`src/rtl/tt_scan_pkg.sv`:
```
// Shared types and constants for the mux truth-table scan controller.
package tt_scan_pkg;

  localparam int N_VEC          = 16;
  localparam int IDX_W          = 4;
  localparam int SETTLE_CYC_DEF = 2;

  typedef enum logic [2:0] {
    S_IDLE,
    S_BLANK,
    S_DRIVE,
    S_SAMPLE,
    S_DONE
  } state_e;

  // Lowest bit position where the two tables disagree; 0 when they match.
  function automatic logic [IDX_W-1:0] first_diff(input logic [N_VEC-1:0] a,
                                                  input logic [N_VEC-1:0] b);
    logic [IDX_W-1:0] r;
    r = '0;
    for (int i = N_VEC - 1; i >= 0; i--) begin
      if (a[i] != b[i]) r = IDX_W'(i);
    end
    return r;
  endfunction

endpackage

```
`src/rtl/tt_vec_counter.sv`:
```
// Vector index and per-vector settle counter for the scan controller.
module tt_vec_counter
  import tt_scan_pkg::*;
#(
  parameter int SETTLE_CYC = SETTLE_CYC_DEF
) (
  input  logic             clk,
  input  logic             rst_n,
  input  logic             clr_i,
  input  logic             settle_run_i,
  input  logic             step_i,
  output logic [IDX_W-1:0] idx_o,
  output logic             last_settle_o,
  output logic             last_vec_o
);

  logic [IDX_W-1:0] idx_q, idx_d;
  logic [3:0]       cnt_q, cnt_d;

  assign last_settle_o = (cnt_q == 4'(SETTLE_CYC - 1));
  assign last_vec_o    = (idx_q == IDX_W'(N_VEC - 1));
  assign idx_o         = idx_q;

  // The settle counter self-clears on the last cycle so back-to-back vectors restart at 0.
  always_comb begin
    idx_d = idx_q;
    cnt_d = '0;
    if (clr_i) begin
      idx_d = '0;
    end else if (step_i && !last_vec_o) begin
      idx_d = idx_q + 1'b1;
    end
    if (settle_run_i && !last_settle_o) begin
      cnt_d = cnt_q + 1'b1;
    end
  end

  always_ff @(posedge clk or negedge rst_n) begin
    if (!rst_n) begin
      idx_q <= '0;
      cnt_q <= '0;
    end else begin
      idx_q <= idx_d;
      cnt_q <= cnt_d;
    end
  end

endmodule

```
`src/rtl/tt_scan_ctrl.sv`:
```
// Sweeps all 16 {a,b,c,d} vectors through a strobed 8:1 mux and records its truth table.
module tt_scan_ctrl
  import tt_scan_pkg::*;
#(
  parameter int SETTLE_CYC     = SETTLE_CYC_DEF,
  parameter bit SAMPLE_ON_LAST = 1'b1
) (
  input  logic             clk,
  input  logic             rst_n,
  input  logic             start,
  input  logic             abort,
  input  logic [N_VEC-1:0] expect_mask,
  output logic [IDX_W-1:0] abcd,
  output logic             sn,
  input  logic             y_in,
  output logic             busy,
  output logic             done,
  output logic [N_VEC-1:0] table_out,
  output logic             pass,
  output logic             blank_err,
  output logic [IDX_W-1:0] err_idx
);

  state_e           state_q, state_d;
  logic [N_VEC-1:0] exp_q, exp_d;
  logic [N_VEC-1:0] shadow_q, shadow_d;
  logic [N_VEC-1:0] table_q, table_d;
  logic             pass_q, pass_d;
  logic [IDX_W-1:0] err_q, err_d;
  logic             blank_q, blank_d;
  logic             done_q, done_d;

  logic             accept;
  logic             sample_fire;
  logic             settle_run;
  logic [IDX_W-1:0] idx;
  logic             last_settle;
  logic             last_vec;

  assign accept     = (state_q == S_IDLE) && start && !abort;
  assign settle_run = (state_q == S_DRIVE) && !abort;

  tt_vec_counter #(
    .SETTLE_CYC(SETTLE_CYC)
  ) u_cnt (
    .clk          (clk),
    .rst_n        (rst_n),
    .clr_i        (accept),
    .settle_run_i (settle_run),
    .step_i       (sample_fire),
    .idx_o        (idx),
    .last_settle_o(last_settle),
    .last_vec_o   (last_vec)
  );

  always_comb begin
    state_d     = state_q;
    exp_d       = exp_q;
    shadow_d    = shadow_q;
    table_d     = table_q;
    pass_d      = pass_q;
    err_d       = err_q;
    blank_d     = blank_q;
    done_d      = 1'b0;
    sample_fire = 1'b0;
    case (state_q)
      S_IDLE: begin
        if (accept) begin
          state_d  = S_BLANK;
          exp_d    = expect_mask;
          shadow_d = '0;
        end
      end
      S_BLANK: begin
        if (abort) begin
          state_d = S_IDLE;
        end else begin
          blank_d = ~y_in;
          state_d = S_DRIVE;
        end
      end
      S_DRIVE: begin
        if (abort) begin
          state_d = S_IDLE;
        end else if (last_settle) begin
          // Early sampling folds the SAMPLE step into the final settle cycle.
          if (SAMPLE_ON_LAST) begin
            sample_fire = 1'b1;
            state_d     = last_vec ? S_DONE : S_DRIVE;
          end else begin
            state_d = S_SAMPLE;
          end
        end
      end
      S_SAMPLE: begin
        if (abort) begin
          state_d = S_IDLE;
        end else begin
          sample_fire = 1'b1;
          state_d     = last_vec ? S_DONE : S_DRIVE;
        end
      end
      S_DONE: begin
        done_d  = 1'b1;
        table_d = shadow_q;
        pass_d  = (shadow_q == exp_q);
        err_d   = first_diff(shadow_q, exp_q);
        state_d = S_IDLE;
      end
      default: state_d = S_IDLE;
    endcase
    if (sample_fire) shadow_d[idx] = y_in;
  end

  always_ff @(posedge clk or negedge rst_n) begin
    if (!rst_n) begin
      state_q  <= S_IDLE;
      exp_q    <= '0;
      shadow_q <= '0;
      table_q  <= '0;
      pass_q   <= 1'b0;
      err_q    <= '0;
      blank_q  <= 1'b0;
      done_q   <= 1'b0;
    end else begin
      state_q  <= state_d;
      exp_q    <= exp_d;
      shadow_q <= shadow_d;
      table_q  <= table_d;
      pass_q   <= pass_d;
      err_q    <= err_d;
      blank_q  <= blank_d;
      done_q   <= done_d;
    end
  end

  assign abcd      = idx;
  assign sn        = !((state_q == S_DRIVE) || (state_q == S_SAMPLE));
  assign busy      = (state_q == S_BLANK) || (state_q == S_DRIVE) || (state_q == S_SAMPLE);
  assign done      = done_q;
  assign table_out = table_q;
  assign pass      = pass_q;
  assign blank_err = blank_q;
  assign err_idx   = err_q;

endmodule

```
`config.mk`:
```
export PLATFORM = ihp-sg13g2
export DESIGN_NAME = tt_scan_ctrl
export DESIGN_NICKNAME = d
export VERILOG_FILES = /design/src/rtl/tt_scan_pkg.sv /design/src/rtl/tt_vec_counter.sv /design/src/rtl/tt_scan_ctrl.sv
export SDC_FILE = /design/constraint.sdc
export NUM_CORES = 1
export LEC_CHECK = 0
export BUFFER_PORTS_ARGS = -buffer_cell sg13g2_buf_1
export CAP_MARGIN = 40
export CORE_MARGIN = 20
export CORE_UTILIZATION = 40
export DETAILED_ROUTE_END_ITERATION = 12
export PLACE_DENSITY = 0.58
export SYNTH_ARGS = -nofsm -noshare
export SYNTH_HDL_FRONTEND = slang
export SYNTH_HIERARCHICAL = 1
export SYNTH_SLANG_ARGS = --single-unit
```
`constraint.sdc`:
```
create_clock -name clk -period 1.8 [get_ports clk]
set_input_delay 0.54 -clock clk [delete_from_list [all_inputs] [get_ports clk]]
set_output_delay 0.54 -clock clk [all_outputs]
set_load 0.02 [all_outputs]
```
After elaboration in Yosys (flattened, before gate mapping):

Cells that the tools add are included.

* register bits after elaboration: 66
* input bits: 21
* output and inout bits: 29

* add/subtract/negate cells: 2
* order comparisons: 2
* eq/ne operators: 25
* mux-type cells: 37
* bitwise logic cells: 2
* reductions and logical operators: 18

Operators by type and width (number)
* 4-bit two-way mux: 19
* 16-bit two-way mux: 3
* 16-bit bitwise mux: 1
* 16-bit equality test: 1
* 1-bit != test: 16
* 3-bit two-way mux: 5
* 3-bit one-hot mux with 4 select lines: 1
* 4-bit by 1-bit adder with 4-bit output, second input constant: 2
* 3-bit by 2-bit equality test with 1-bit output, second input constant: 2
* 1-bit logical AND: 6
* 2-bit AND reduction: 3
* 4-bit by 5-bit less-than comparator with 1-bit output, second input constant: 1
* 1-bit two-way mux: 5
* 1-bit demux with 4-bit select: 1
* 4-bit by 1-bit equality test with 1-bit output, second input constant: 1
* 4-bit equality test, second input constant: 1
* 4-bit by 1-bit >= comparator with 1-bit output, second input constant: 1
* 1-bit zero test: 4
* 3-bit by 1-bit equality test with 1-bit output, second input constant: 1
* 3-bit equality test, second input constant: 1
* 3-bit zero test: 1
* 1-bit logical OR: 3
* 3-bit by 2-bit != test with 1-bit output, second input constant: 1
* 2-bit two-way mux: 1
* 4 further kinds: 5

Longest topological paths before layout:

Gate-level depths: netlist of run 1.

* depth in word-level cells: 17
* gate-level depth with buffers: 8

Hierarchy:

Netlist of run 1, hierarchy kept.

Modules (own cells, without submodules)
* tt_scan_ctrl: instances 1, cells each 238, area each 4962.3 µm², seq. area each 2841.4 µm²
* tt_vec_counter: instances 1, cells each 38, area each 678.6 µm², seq. area each 391.9 µm²

Worst setup path after synthesis of run 1:

Ideal clock, no wire load.

* path type: input-to-reg
* start: input port abort
* end: register shadow_q[0]
* library setup time: 122 ps
* data arrival time: 1322 ps
* required time: 1678 ps
* path slack: 356 ps
* cell stages on the path: 6
* buffers on the path: 0
* cells stage by stage: nor2_2 nand3_1 inv_2 nand3_1 nor3_2 mux2_1

* elaborated cells on any way between the ends: 9
* classes of those cells: 7 x mux; 2 x reduce/logical

RTL lines
* start: declaration: RTL line tt_scan_ctrl.sv:11 `input logic abort,`
* 1-bit two-way mux, on equally long branches: RTL line tt_scan_ctrl.sv:96, tt_scan_ctrl.sv:83
* 1-bit one-hot mux with 2 select lines *: RTL line tt_scan_ctrl.sv:66 `case (state_q)`
* named net sample_fire: RTL line tt_scan_ctrl.sv:34 `logic sample_fire;`
* 16-bit two-way mux *: RTL line tt_scan_ctrl.sv:112 `if (sample_fire) shadow_d[idx] = y_in;`
* named net shadow_d[0]: RTL line tt_scan_ctrl.sv:26 `logic [N_VEC-1:0] shadow_q, shadow_d;`
* end signal: assignment: RTL line tt_scan_ctrl.sv:128 `shadow_q <= shadow_d;`
* end: declaration: RTL line tt_scan_ctrl.sv:26

The timed path passes the listed nets; every way through them passes the cells marked *.
A chain may end at the register's enable or synchronous reset.

Final worst setup path of run 1:

* start: register u_cnt.idx_q[1] (netlist: u_cnt/idx_o[1])
* end: output port abcd[1]

RTL lines
* start: declaration: RTL line tt_vec_counter.sv:17 `logic [IDX_W-1:0] idx_q, idx_d;`
* start signal: assignment: RTL line tt_vec_counter.sv:43 `idx_q <= idx_d;`
* end: declaration: RTL line tt_scan_ctrl.sv:13 `output logic [IDX_W-1:0] abcd,`

No word-level cell between the ends.

==> reports/metrics.cfg, run 1 <==
[outcome]
status = complete, but fails checks
failed_checks = max-fanout violations

[clock_network]
cts_tree = built
cts_root_buffer = buf_4
clock_sink_count = 66
path_clk_slew_ns = 0.03
postCtsSetupRepairBufs = 0
cts_max_path_buffers = 2
postCtsHoldBufs = 0
h-tree-depth = 4
insertion_delay_ns = 0.33
numCtsBuffers = 17
cts-resized-gates = 0

[setup_path]
crit_chain = buf_1 > buf_1
setup.worst_path.start_class = flip-flop
crit_arrival_ns = 0.93
required_ns = 1.26
cp-end-kind = output port
crit_top_cell = buf_1
max_stage_delay_ns = 0.27
r2r_slack_ns = 0.44
crit_type = flip-flop to output port
crit_path_top_delay_cell = dfrbpq_1
cp_max_fo = 8

[sta]
relSlewSlack_pct = 82.9
fin_setup_tns_ns = 0
maxSlewViolCount = 0
rsz0062_at_grt = no
finalClockSkew_ns = 0.00326
period_share_pct = 81.4
post-route-min-period_ns = 1.47
fmaxAchievable_mhz = 682
drv_fanout = 1
setup_viol = 0
worst_pin_slew_ns = 0.430
finalHoldViolCount = 0

[yosys]
netlist_top_cells_count = 66 x dfrbpq_1, 47 x mux2_1, 24 x nand2_1
synth_top_area_cell = dfrbpq_1
synthCells = 276
syn_avg_cell_area_um2 = 20.4
netlist.area_leader.share_pct = 57.3
yosys_warnings = 4
yosysMostFrequentCell = dfrbpq_1
synth_seq_area_share_pct = 57.3
yosysUniqueCellTypes = 26
synth.ff_latch_count = 66
synth_nets = 297
syn_area_mm2 = 0.00564
synth.area.top_cells = dfrbpq_1 57%, mux2_1 15%, nand2_1 3.1%
synth_ff_type = dfrbpq_1

[floorplanning]
die_area_mm2 = 0.0252
die-height_um = 159
core-area_mm2 = 0.0134
die_w_um = 159
num_tap_cells = 0
start_util_pct = 42.0
num_io_pins = 50
rows = 30

[global_route]
antenna_found_initial = 0
grt_pass1_wl_um = 15700
grt_overflow_total = 0
grt_max_degree = 17
grt.total_usage_pct = 5.62
grt_pass1_vias = 2376

[drt]
drt-total-wl_um = 9890
via_count = 2185
vias_per_cell = 5.83
dr_wl_metal3_um = 4410
wl_per_cell_um = 26.4
wl_metal4_um = 94
drt-pass1-iter-count = 4
wl_metal2_um = 5390
drtIter0Drc = 138
antenna_left = 0
drc = 0

[power_and_ir_drop]
cellLeakagePower_nw = 459
p_total_mw = 3.52
ir_worst_vdd_mv = 6.83
power_density_mw_per_mm2 = 532

[job]
cap_violations = 0

[hold_path]
hold_class = flip-flop to flip-flop

[place]
dp_hpwl_um = 7600
port_buffers = 49
place_congestion = 0.503

[layout]
nets = 384
antennaDiodeCount = 0
syn_to_final_growth_pct = 17.2
drive_gt1_share_pct = 7.47

## through the flow
step                      instance area [um^2]  hold WS [ns]  setup WS (ns)  utilization, %  std cells
after CTS                                 6610         0.288          0.309            49.2        375
after floorplan                           5640         0.262          0.356               -        276
after global placement                    6140         0.276          0.237            45.7        344
final                                     6610         0.287          0.334            49.2        375
after global routing                      6610         0.317          0.255            49.2        375
after detailed placement                  6140         0.279          0.225            45.7        344
## report_power, final
group,total [mW],switching [mW],internal (mW)
registers,2.14,0.0459,2.09
clock network,1.12,0.431,0.692
logic,0.255,0.134,0.121
total,3.52,0.612,2.91
## worst max-delay path, delay by kind of cell (launching register included)
family	cells	cell delay, ns
buf+inv	2	0.32
flops	1	0.27
## sequential cells by signal, summed over array words and instances, names as in the netlist
| register | cells |
|---|---|
| exp_q | 16 |
| shadow_q | 16 |
| table_out | 16 |
| err_idx | 4 |
| u_cnt/cnt_q | 4 |
| u_cnt/idx_o | 4 |
| state_q | 3 |
| blank_err | 1 |
| done | 1 |
| pass | 1 |
## placed cells by master (no fill, tap or decap), drive strengths merged, types with 9 or more instances in the layout
cell type	instances
buf	92
dfrbpq	66
mux2	47
inv	25
nand2	24
and2	19
nor2	14
nand3	11
xor2	11
xnor2	10
o21ai	9
## metal layers
layer / share of wire [%] / global-route usage (%)
Metal5: 0 / 0
Metal4: 0.95 / 0
Metal2: 54 / 14.4
Metal3: 45 / 8.73
## cells by family after synthesis
kind of cell    Yosys count  synth area share, %
flops                    66                 57.3
mux                      47                 15.1
compound gates           20                 3.63
xor+xnor                 21                 5.40
simple gates            104                 16.5
buf+inv                  18                 1.99
## path summary, 6_finish.rpt
| check | cells after the start | start | to |
|---|---|---|---|
| min in group asynchronous | 2 | rst_n | table_out[9]$_DFFE_PN0P_ |
| worst max register to register | 8 | u_cnt/cnt_q[2]$_DFF_PN0_ | shadow_q[0]$_DFF_PN0_ |
| worst max-delay path | 2 | u_cnt/idx_o[1]$_DFFE_PN0P_ | abcd[1] |
| worst min-delay path | 2 | err_idx[3]$_DFFE_PN0P_ | err_idx[3]$_DFFE_PN0P_ |
| max in group asynchronous | 3 | rst_n | table_out[15]$_DFFE_PN0P_ |
| worst min register to register | 2 | err_idx[3]$_DFFE_PN0P_ | err_idx[3]$_DFFE_PN0P_ |
## final cells by class
cell class,count,area (um^2)
clock inverters,14,76.2
flip-flops and latches,66,3230
clock buffers,17,392
multi-input cells,192,2300
inverters,11,61.7
fillers,784,6830
repair buffers,75,553
No activity file was read; power rests on OpenSTA's default activity.
==> run 2, diff against run 1 <==
--- a/config.mk
+++ b/config.mk
@@ -10,7 +10,7 @@
 export CORE_MARGIN = 20
 export CORE_UTILIZATION = 40
 export DETAILED_ROUTE_END_ITERATION = 12
-export PLACE_DENSITY = 0.58
+export PLACE_DENSITY = 0.6
 export SYNTH_ARGS = -nofsm -noshare
 export SYNTH_HDL_FRONTEND = slang
 export SYNTH_HIERARCHICAL = 1
==> constraint.sdc (replaced) <==
create_clock -name clk -period 1.3 [get_ports clk]
set_input_delay 0.39 -clock clk [delete_from_list [all_inputs] [get_ports clk]]
set_output_delay 0.39 -clock clk [all_outputs]
set_load 0.02 [all_outputs]
==> reports/metrics.cfg, run 2 (synthesis gave the netlist of run 1 again) <==
[setup_path]
crit_arrival_ns = 1.47
r2r_slack_ns = 0.05
crit_type = flip-flop to flip-flop
r2r_cells = 8
r2r_end = shadow_q[7]$_DFF_PN0_
cp-end-kind = flip-flop
rr_startpoint = u_cnt/cnt_q[1]$_DFF_PN0_
setup.worst_path.start_class = flip-flop
required_ns = 1.52
cp_max_fo = 4

[floorplanning]
die-height_um = 159
num_io_pins = 50
rows = 30
die_w_um = 159
start_util_pct = 42.0
die_area_mm2 = 0.0252
core-area_mm2 = 0.0134
num_tap_cells = 0

[layout]
final_cell_mix = 73 x buf_1, 62 x dfrbpq_1, 47 x mux2_1
antennaDiodeCount = 0
final_cells = 386
ff_latch_area_mm2 = 0.00324
multi_input_area_mm2 = 0.00232
mostFrequentLayoutCell = buf_1
finish.instance_area_mm2 = 0.00674
syn_to_final_growth_pct = 19.5
drive_gt1_share_pct = 11.9
nets = 395
fillCellCount = 760

[global_route]
grt_pass1_wl_um = 15300
antenna_found_initial = 0
grt_overflow_total = 0
grt_pass1_vias = 2434
grt_max_degree = 17
grt.total_usage_pct = 5.45

[power_and_ir_drop]
internal-power_mw = 4.03
pwr-share-comb_pct = 7.5
power_density_mw_per_mm2 = 725
ir_worst_vdd_mv = 6.21
clkPwrFrac_pct = 31.9
p_switching_mw = 0.855
switching_share_pct = 17.5
seqPwrFrac_pct = 60.6
cellLeakagePower_nw = 455

[clock_network]
h-tree-depth = 4
clock_sink_count = 66
insertion_delay_ns = 0.34
cts_max_path_buffers = 2
numCtsBuffers = 17
cts_root_buffer = buf_4
cts_tree = built
path_clk_slew_ns = 0.03

[hold_path]
hold_class = input pin to flip-flop
min_from = expect_mask[7]
whs_path_depth = 2
whs_endpoint = exp_q[7]$_DFFE_PN0P_

[sta]
drv_fanout = 1
whs_ns = 0.238
worst_pin_slew_ns = 0.285
relSlewSlack_pct = 88.6
fmaxAchievable_mhz = 798
finalHoldViolCount = 0
maxSlewViolCount = 0
finalClockSkew_ns = 0.0104
period_share_pct = 96.4
rsz0062_at_grt = yes
fin_setup_tns_ns = 0
setup_viol = 0
layout_setup_ws_ns = 0.0466
post-route-min-period_ns = 1.25

[drt]
wl_per_cell_um = 25.4
drtIter0Drc = 63
via_count = 2269
drt-total-wl_um = 9790
antenna_left = 0
drc = 0
drt-pass1-iter-count = 4
vias_per_cell = 5.88

[place]
port_buffers = 49
dp.cells = 351
dp_hpwl_um = 7570
pre_cts_slack_ns = 0.0116
placed_area_mm2 = 0.00621
place_congestion = 0.500

[outcome]
status = complete, but fails checks
failed_checks = max-fanout violations

[job]
cap_violations = 0

## run 2: changes by cell type in the layout (fill, tap and decap cells not counted)
cell      change
buf_2         +7
dfrbpq_1      -4
dfrbpq_2      +4
buf_1         +3
nand2_1       -3
nand2_2       +3
buf_4         +1
nand2b_1      -1
nand2b_2      +1
nor2_1        -1
nor2_2        +1
nor2b_1       -1
nor2b_2       +1
## run 2: per-stage QoR
stage,power (mW),util (%)
finish,4.89,50.1
floorplan,3.21,-
global placement,3.35,46.2
global route,5.06,50.1
CTS,4.92,49.7
detailed placement,3.35,46.2
## run 2: routing by layer
metal / routed length, um / vias to the layer above / track usage (%)
Metal1: - / 1208 / -
Metal2: 5130 / 1038 / 13.2
Metal3: 4500 / 23 / 9.07
Metal4: 160 / 0 / 0
Metal5: 0 / - / 0
## run 2: what timing repair did
action / CTS / global route
resized for setup: 1 / 12
hold buffers: 0 / 0
setup buffers: 0 / 4
endpoints found under the setup margin: 1 / 20
pin swaps: 0 / 4
endpoints found under the hold margin: 0 / 0
## run 2: worst max-delay path by stage
stage	from	end	slack (ns)	cells past startpoint
floorplan	abort	shadow_q[0]$_DFF_PN0_	0.006	6
global placement	abort	shadow_q[11]$_DFF_PN0_	0.02	7
detailed placement	abort	shadow_q[15]$_DFF_PN0_	0.01	7
CTS	u_cnt/idx_o[0]$_DFFE_PN0P_	abcd[0]	0.01	2
global route	u_cnt/cnt_q[1]$_DFF_PN0_	shadow_q[7]$_DFF_PN0_	-0.04	8
finish	u_cnt/cnt_q[1]$_DFF_PN0_	shadow_q[7]$_DFF_PN0_	0.05	8
## run 2: final cells by class
cell class / count / share of cell area, %
timing repair buffer: 86 / 9.69
multi-input combinational: 192 / 34.4
inverter: 11 / 0.915
clock buffer: 17 / 5.81
sequential: 66 / 48.1
clock inverter: 14 / 1.13
## run 2: critical path: stages, from the launching register on
cell and delay, ns:
dfrbpq_2 0.20, nand2b_2 0.12, nor2b_2 0.05, or2_1 0.08
nand3_1 0.13, buf_2 0.13, nor3_2 0.17, nand2b_1 0.11
mux2_1 0.14
## run 2: power groups by stage
stage | Clock (mW) | Sequential (mW) | Combinational [mW]
detailed placement | 0 | 2.99 | 0.361
floorplan | 0 | 2.98 | 0.235
CTS | 1.59 | 2.96 | 0.365
global route | 1.68 | 2.97 | 0.404
global placement | 0 | 2.99 | 0.359
finish | 1.56 | 2.96 | 0.365
==> run 3, diff against run 2 <==
--- a/config.mk
+++ b/config.mk
@@ -9,8 +9,10 @@
 export CAP_MARGIN = 40
 export CORE_MARGIN = 20
 export CORE_UTILIZATION = 40
+export CTS_BUF_LIST = sg13g2_buf_2
 export DETAILED_ROUTE_END_ITERATION = 12
 export PLACE_DENSITY = 0.6
+export SLEW_MARGIN = 20
 export SYNTH_ARGS = -nofsm -noshare
 export SYNTH_HDL_FRONTEND = slang
 export SYNTH_HIERARCHICAL = 1
==> reports/metrics.cfg, run 3 (synthesis gave the netlist of run 1 again) <==
[setup_path]
max_stage_delay_ns = 0.21
r2r_cells = 8
crit_top_cell = nand3_1
cp-end-kind = flip-flop
cp.depth = 8
required_ns = 1.52
cp_top_family = simple AND/OR/NAND/NOR gates
crit_path_top_delay_cell = dfrbpq_2
crit_type = flip-flop to flip-flop
setup.worst_path.start_class = flip-flop
path_buf_inv = 1
crit_arrival_ns = 1.47
crit_chain = nand2b_1 > nor2b_1 > or2_1 > nand3_1 > buf_2 > nor3_2 > nand3_1 > mux2_1
cp_max_fo = 4

[sta]
fin_setup_tns_ns = 0
whs_ns = 0.241
relSlewSlack_pct = 88.7
setup_viol = 0
layout_setup_ws_ns = 0.0453
drv_fanout = 1
post-route-min-period_ns = 1.25
worst_pin_slew_ns = 0.282
period_share_pct = 96.5
maxSlewViolCount = 0
fmaxAchievable_mhz = 797
finalHoldViolCount = 0
finalClockSkew_ns = 0.0109
rsz0062_at_grt = yes

[floorplanning]
rows = 30
num_io_pins = 50
core-area_mm2 = 0.0134
die-height_um = 159
start_util_pct = 42.0
num_tap_cells = 0
die_area_mm2 = 0.0252
die_w_um = 159

[drt]
antenna_left = 0
drt-total-wl_um = 9770
drtIter0Drc = 89
via_count = 2238
drc = 0
vias_per_cell = 5.80
wl_per_cell_um = 25.3
drt-pass1-iter-count = 4

[clock_network]
numCtsBuffers = 17
clock_sink_count = 66
insertion_delay_ns = 0.33
cts_max_path_buffers = 2
h-tree-depth = 4
cts_tree = built
cts_root_buffer = buf_2
postCtsHoldBufs = 0
path_clk_slew_ns = 0.07

[outcome]
status = complete, but fails checks
failed_checks = max-fanout violations

[place]
place_congestion = 0.500
port_buffers = 49
dp_hpwl_um = 7570
pre_cts_slack_ns = 0.0116

[layout]
drive_gt1_share_pct = 12.4
fillCellCount = 787
antennaDiodeCount = 0
final_cell_mix = 72 x buf_1, 60 x dfrbpq_1, 47 x mux2_1
syn_to_final_growth_pct = 15.3
nets = 395
mostFrequentLayoutCell = buf_1

[global_route]
grt_max_degree = 17
grt_overflow_total = 0
grt.total_usage_pct = 5.37
antenna_found_initial = 0
grt_pass1_wl_um = 15200
grt_pass1_vias = 2412

[power_and_ir_drop]
seqPwrFrac_pct = 72.1
switching_share_pct = 18.2
p_switching_mw = 0.741
clkPwrFrac_pct = 19.0
internal-power_mw = 3.34
cellLeakagePower_nw = 460
power_density_mw_per_mm2 = 628
ir_worst_vdd_mv = 5.23
p_total_mw = 4.08
pwr-share-comb_pct = 9.0

[job]
cap_violations = 0

[hold_path]
hold_class = input pin to flip-flop
whs_path_depth = 2

==> run 3: metal layers <==
| metal | up-vias | routed length [um] | GRT usage, % |
|---|---|---|---|
| Metal5 | - | 0 | 0 |
| Metal4 | 0 | 59 | 0 |
| Metal3 | 18 | 4500 | 9.15 |
| Metal2 | 1018 | 5210 | 12.7 |
| Metal1 | 1202 | - | - |
==> run 3: through the flow <==
| stage | instances | util, % | area, um^2 |
|---|---|---|---|
| 3_5_place_dp | 351 | 46.2 | 6210 |
| 2_1_floorplan | 276 | - | 5640 |
| 4_1_cts | 382 | 47.9 | 6440 |
| 5_1_grt | 386 | 48.4 | 6500 |
| 3_3_place_gp | 351 | 46.2 | 6210 |
| 6_report | 386 | 48.4 | 6500 |
==> run 3: power groups by stage <==
stage	logic [mW]	registers [mW]	clock network, mW
after global routing	0.405	2.95	0.885
after floorplan	0.235	2.98	0
after detailed placement	0.361	2.99	0
final	0.366	2.94	0.774
after global placement	0.359	2.99	0
after CTS	0.365	2.94	0.797
==> run 3: path summary, 6_finish.rpt <==
kind	to	startpoint	slack (ns)
worst max register to register	shadow_q[15]$_DFF_PN0_	u_cnt/cnt_q[1]$_DFF_PN0_	0.05
worst max-delay path	shadow_q[15]$_DFF_PN0_	u_cnt/cnt_q[1]$_DFF_PN0_	0.05
min in group asynchronous	exp_q[12]$_DFFE_PN0P_	rst_n	0.43
worst min register to register	err_idx[3]$_DFFE_PN0P_	err_idx[3]$_DFFE_PN0P_	0.29
worst min-delay path	exp_q[7]$_DFFE_PN0P_	expect_mask[7]	0.24
max in group asynchronous	exp_q[5]$_DFFE_PN0P_	rst_n	0.56
==> run 3: cell type report <==
class | instances | area, um^2 | area share, %
clock buffer | 17 | 154 | 2.37
clock inverter | 14 | 76.2 | 1.17
inverter | 11 | 61.7 | 0.948
multi-input combinational | 192 | 2310 | 35.6
sequential | 66 | 3240 | 49.9
timing repair buffer | 86 | 655 | 10.1
==> run 3: repair_timing <==
| action | in CTS | in global routing |
|---|---|---|
| gates resized for setup | 1 | 14 |
| hold endpoints to repair | 0 | 0 |
| setup buffers | 0 | 4 |
| setup endpoints to repair | 1 | 20 |
| pin swaps | 0 | 5 |
| gates cloned | 0 | 0 |
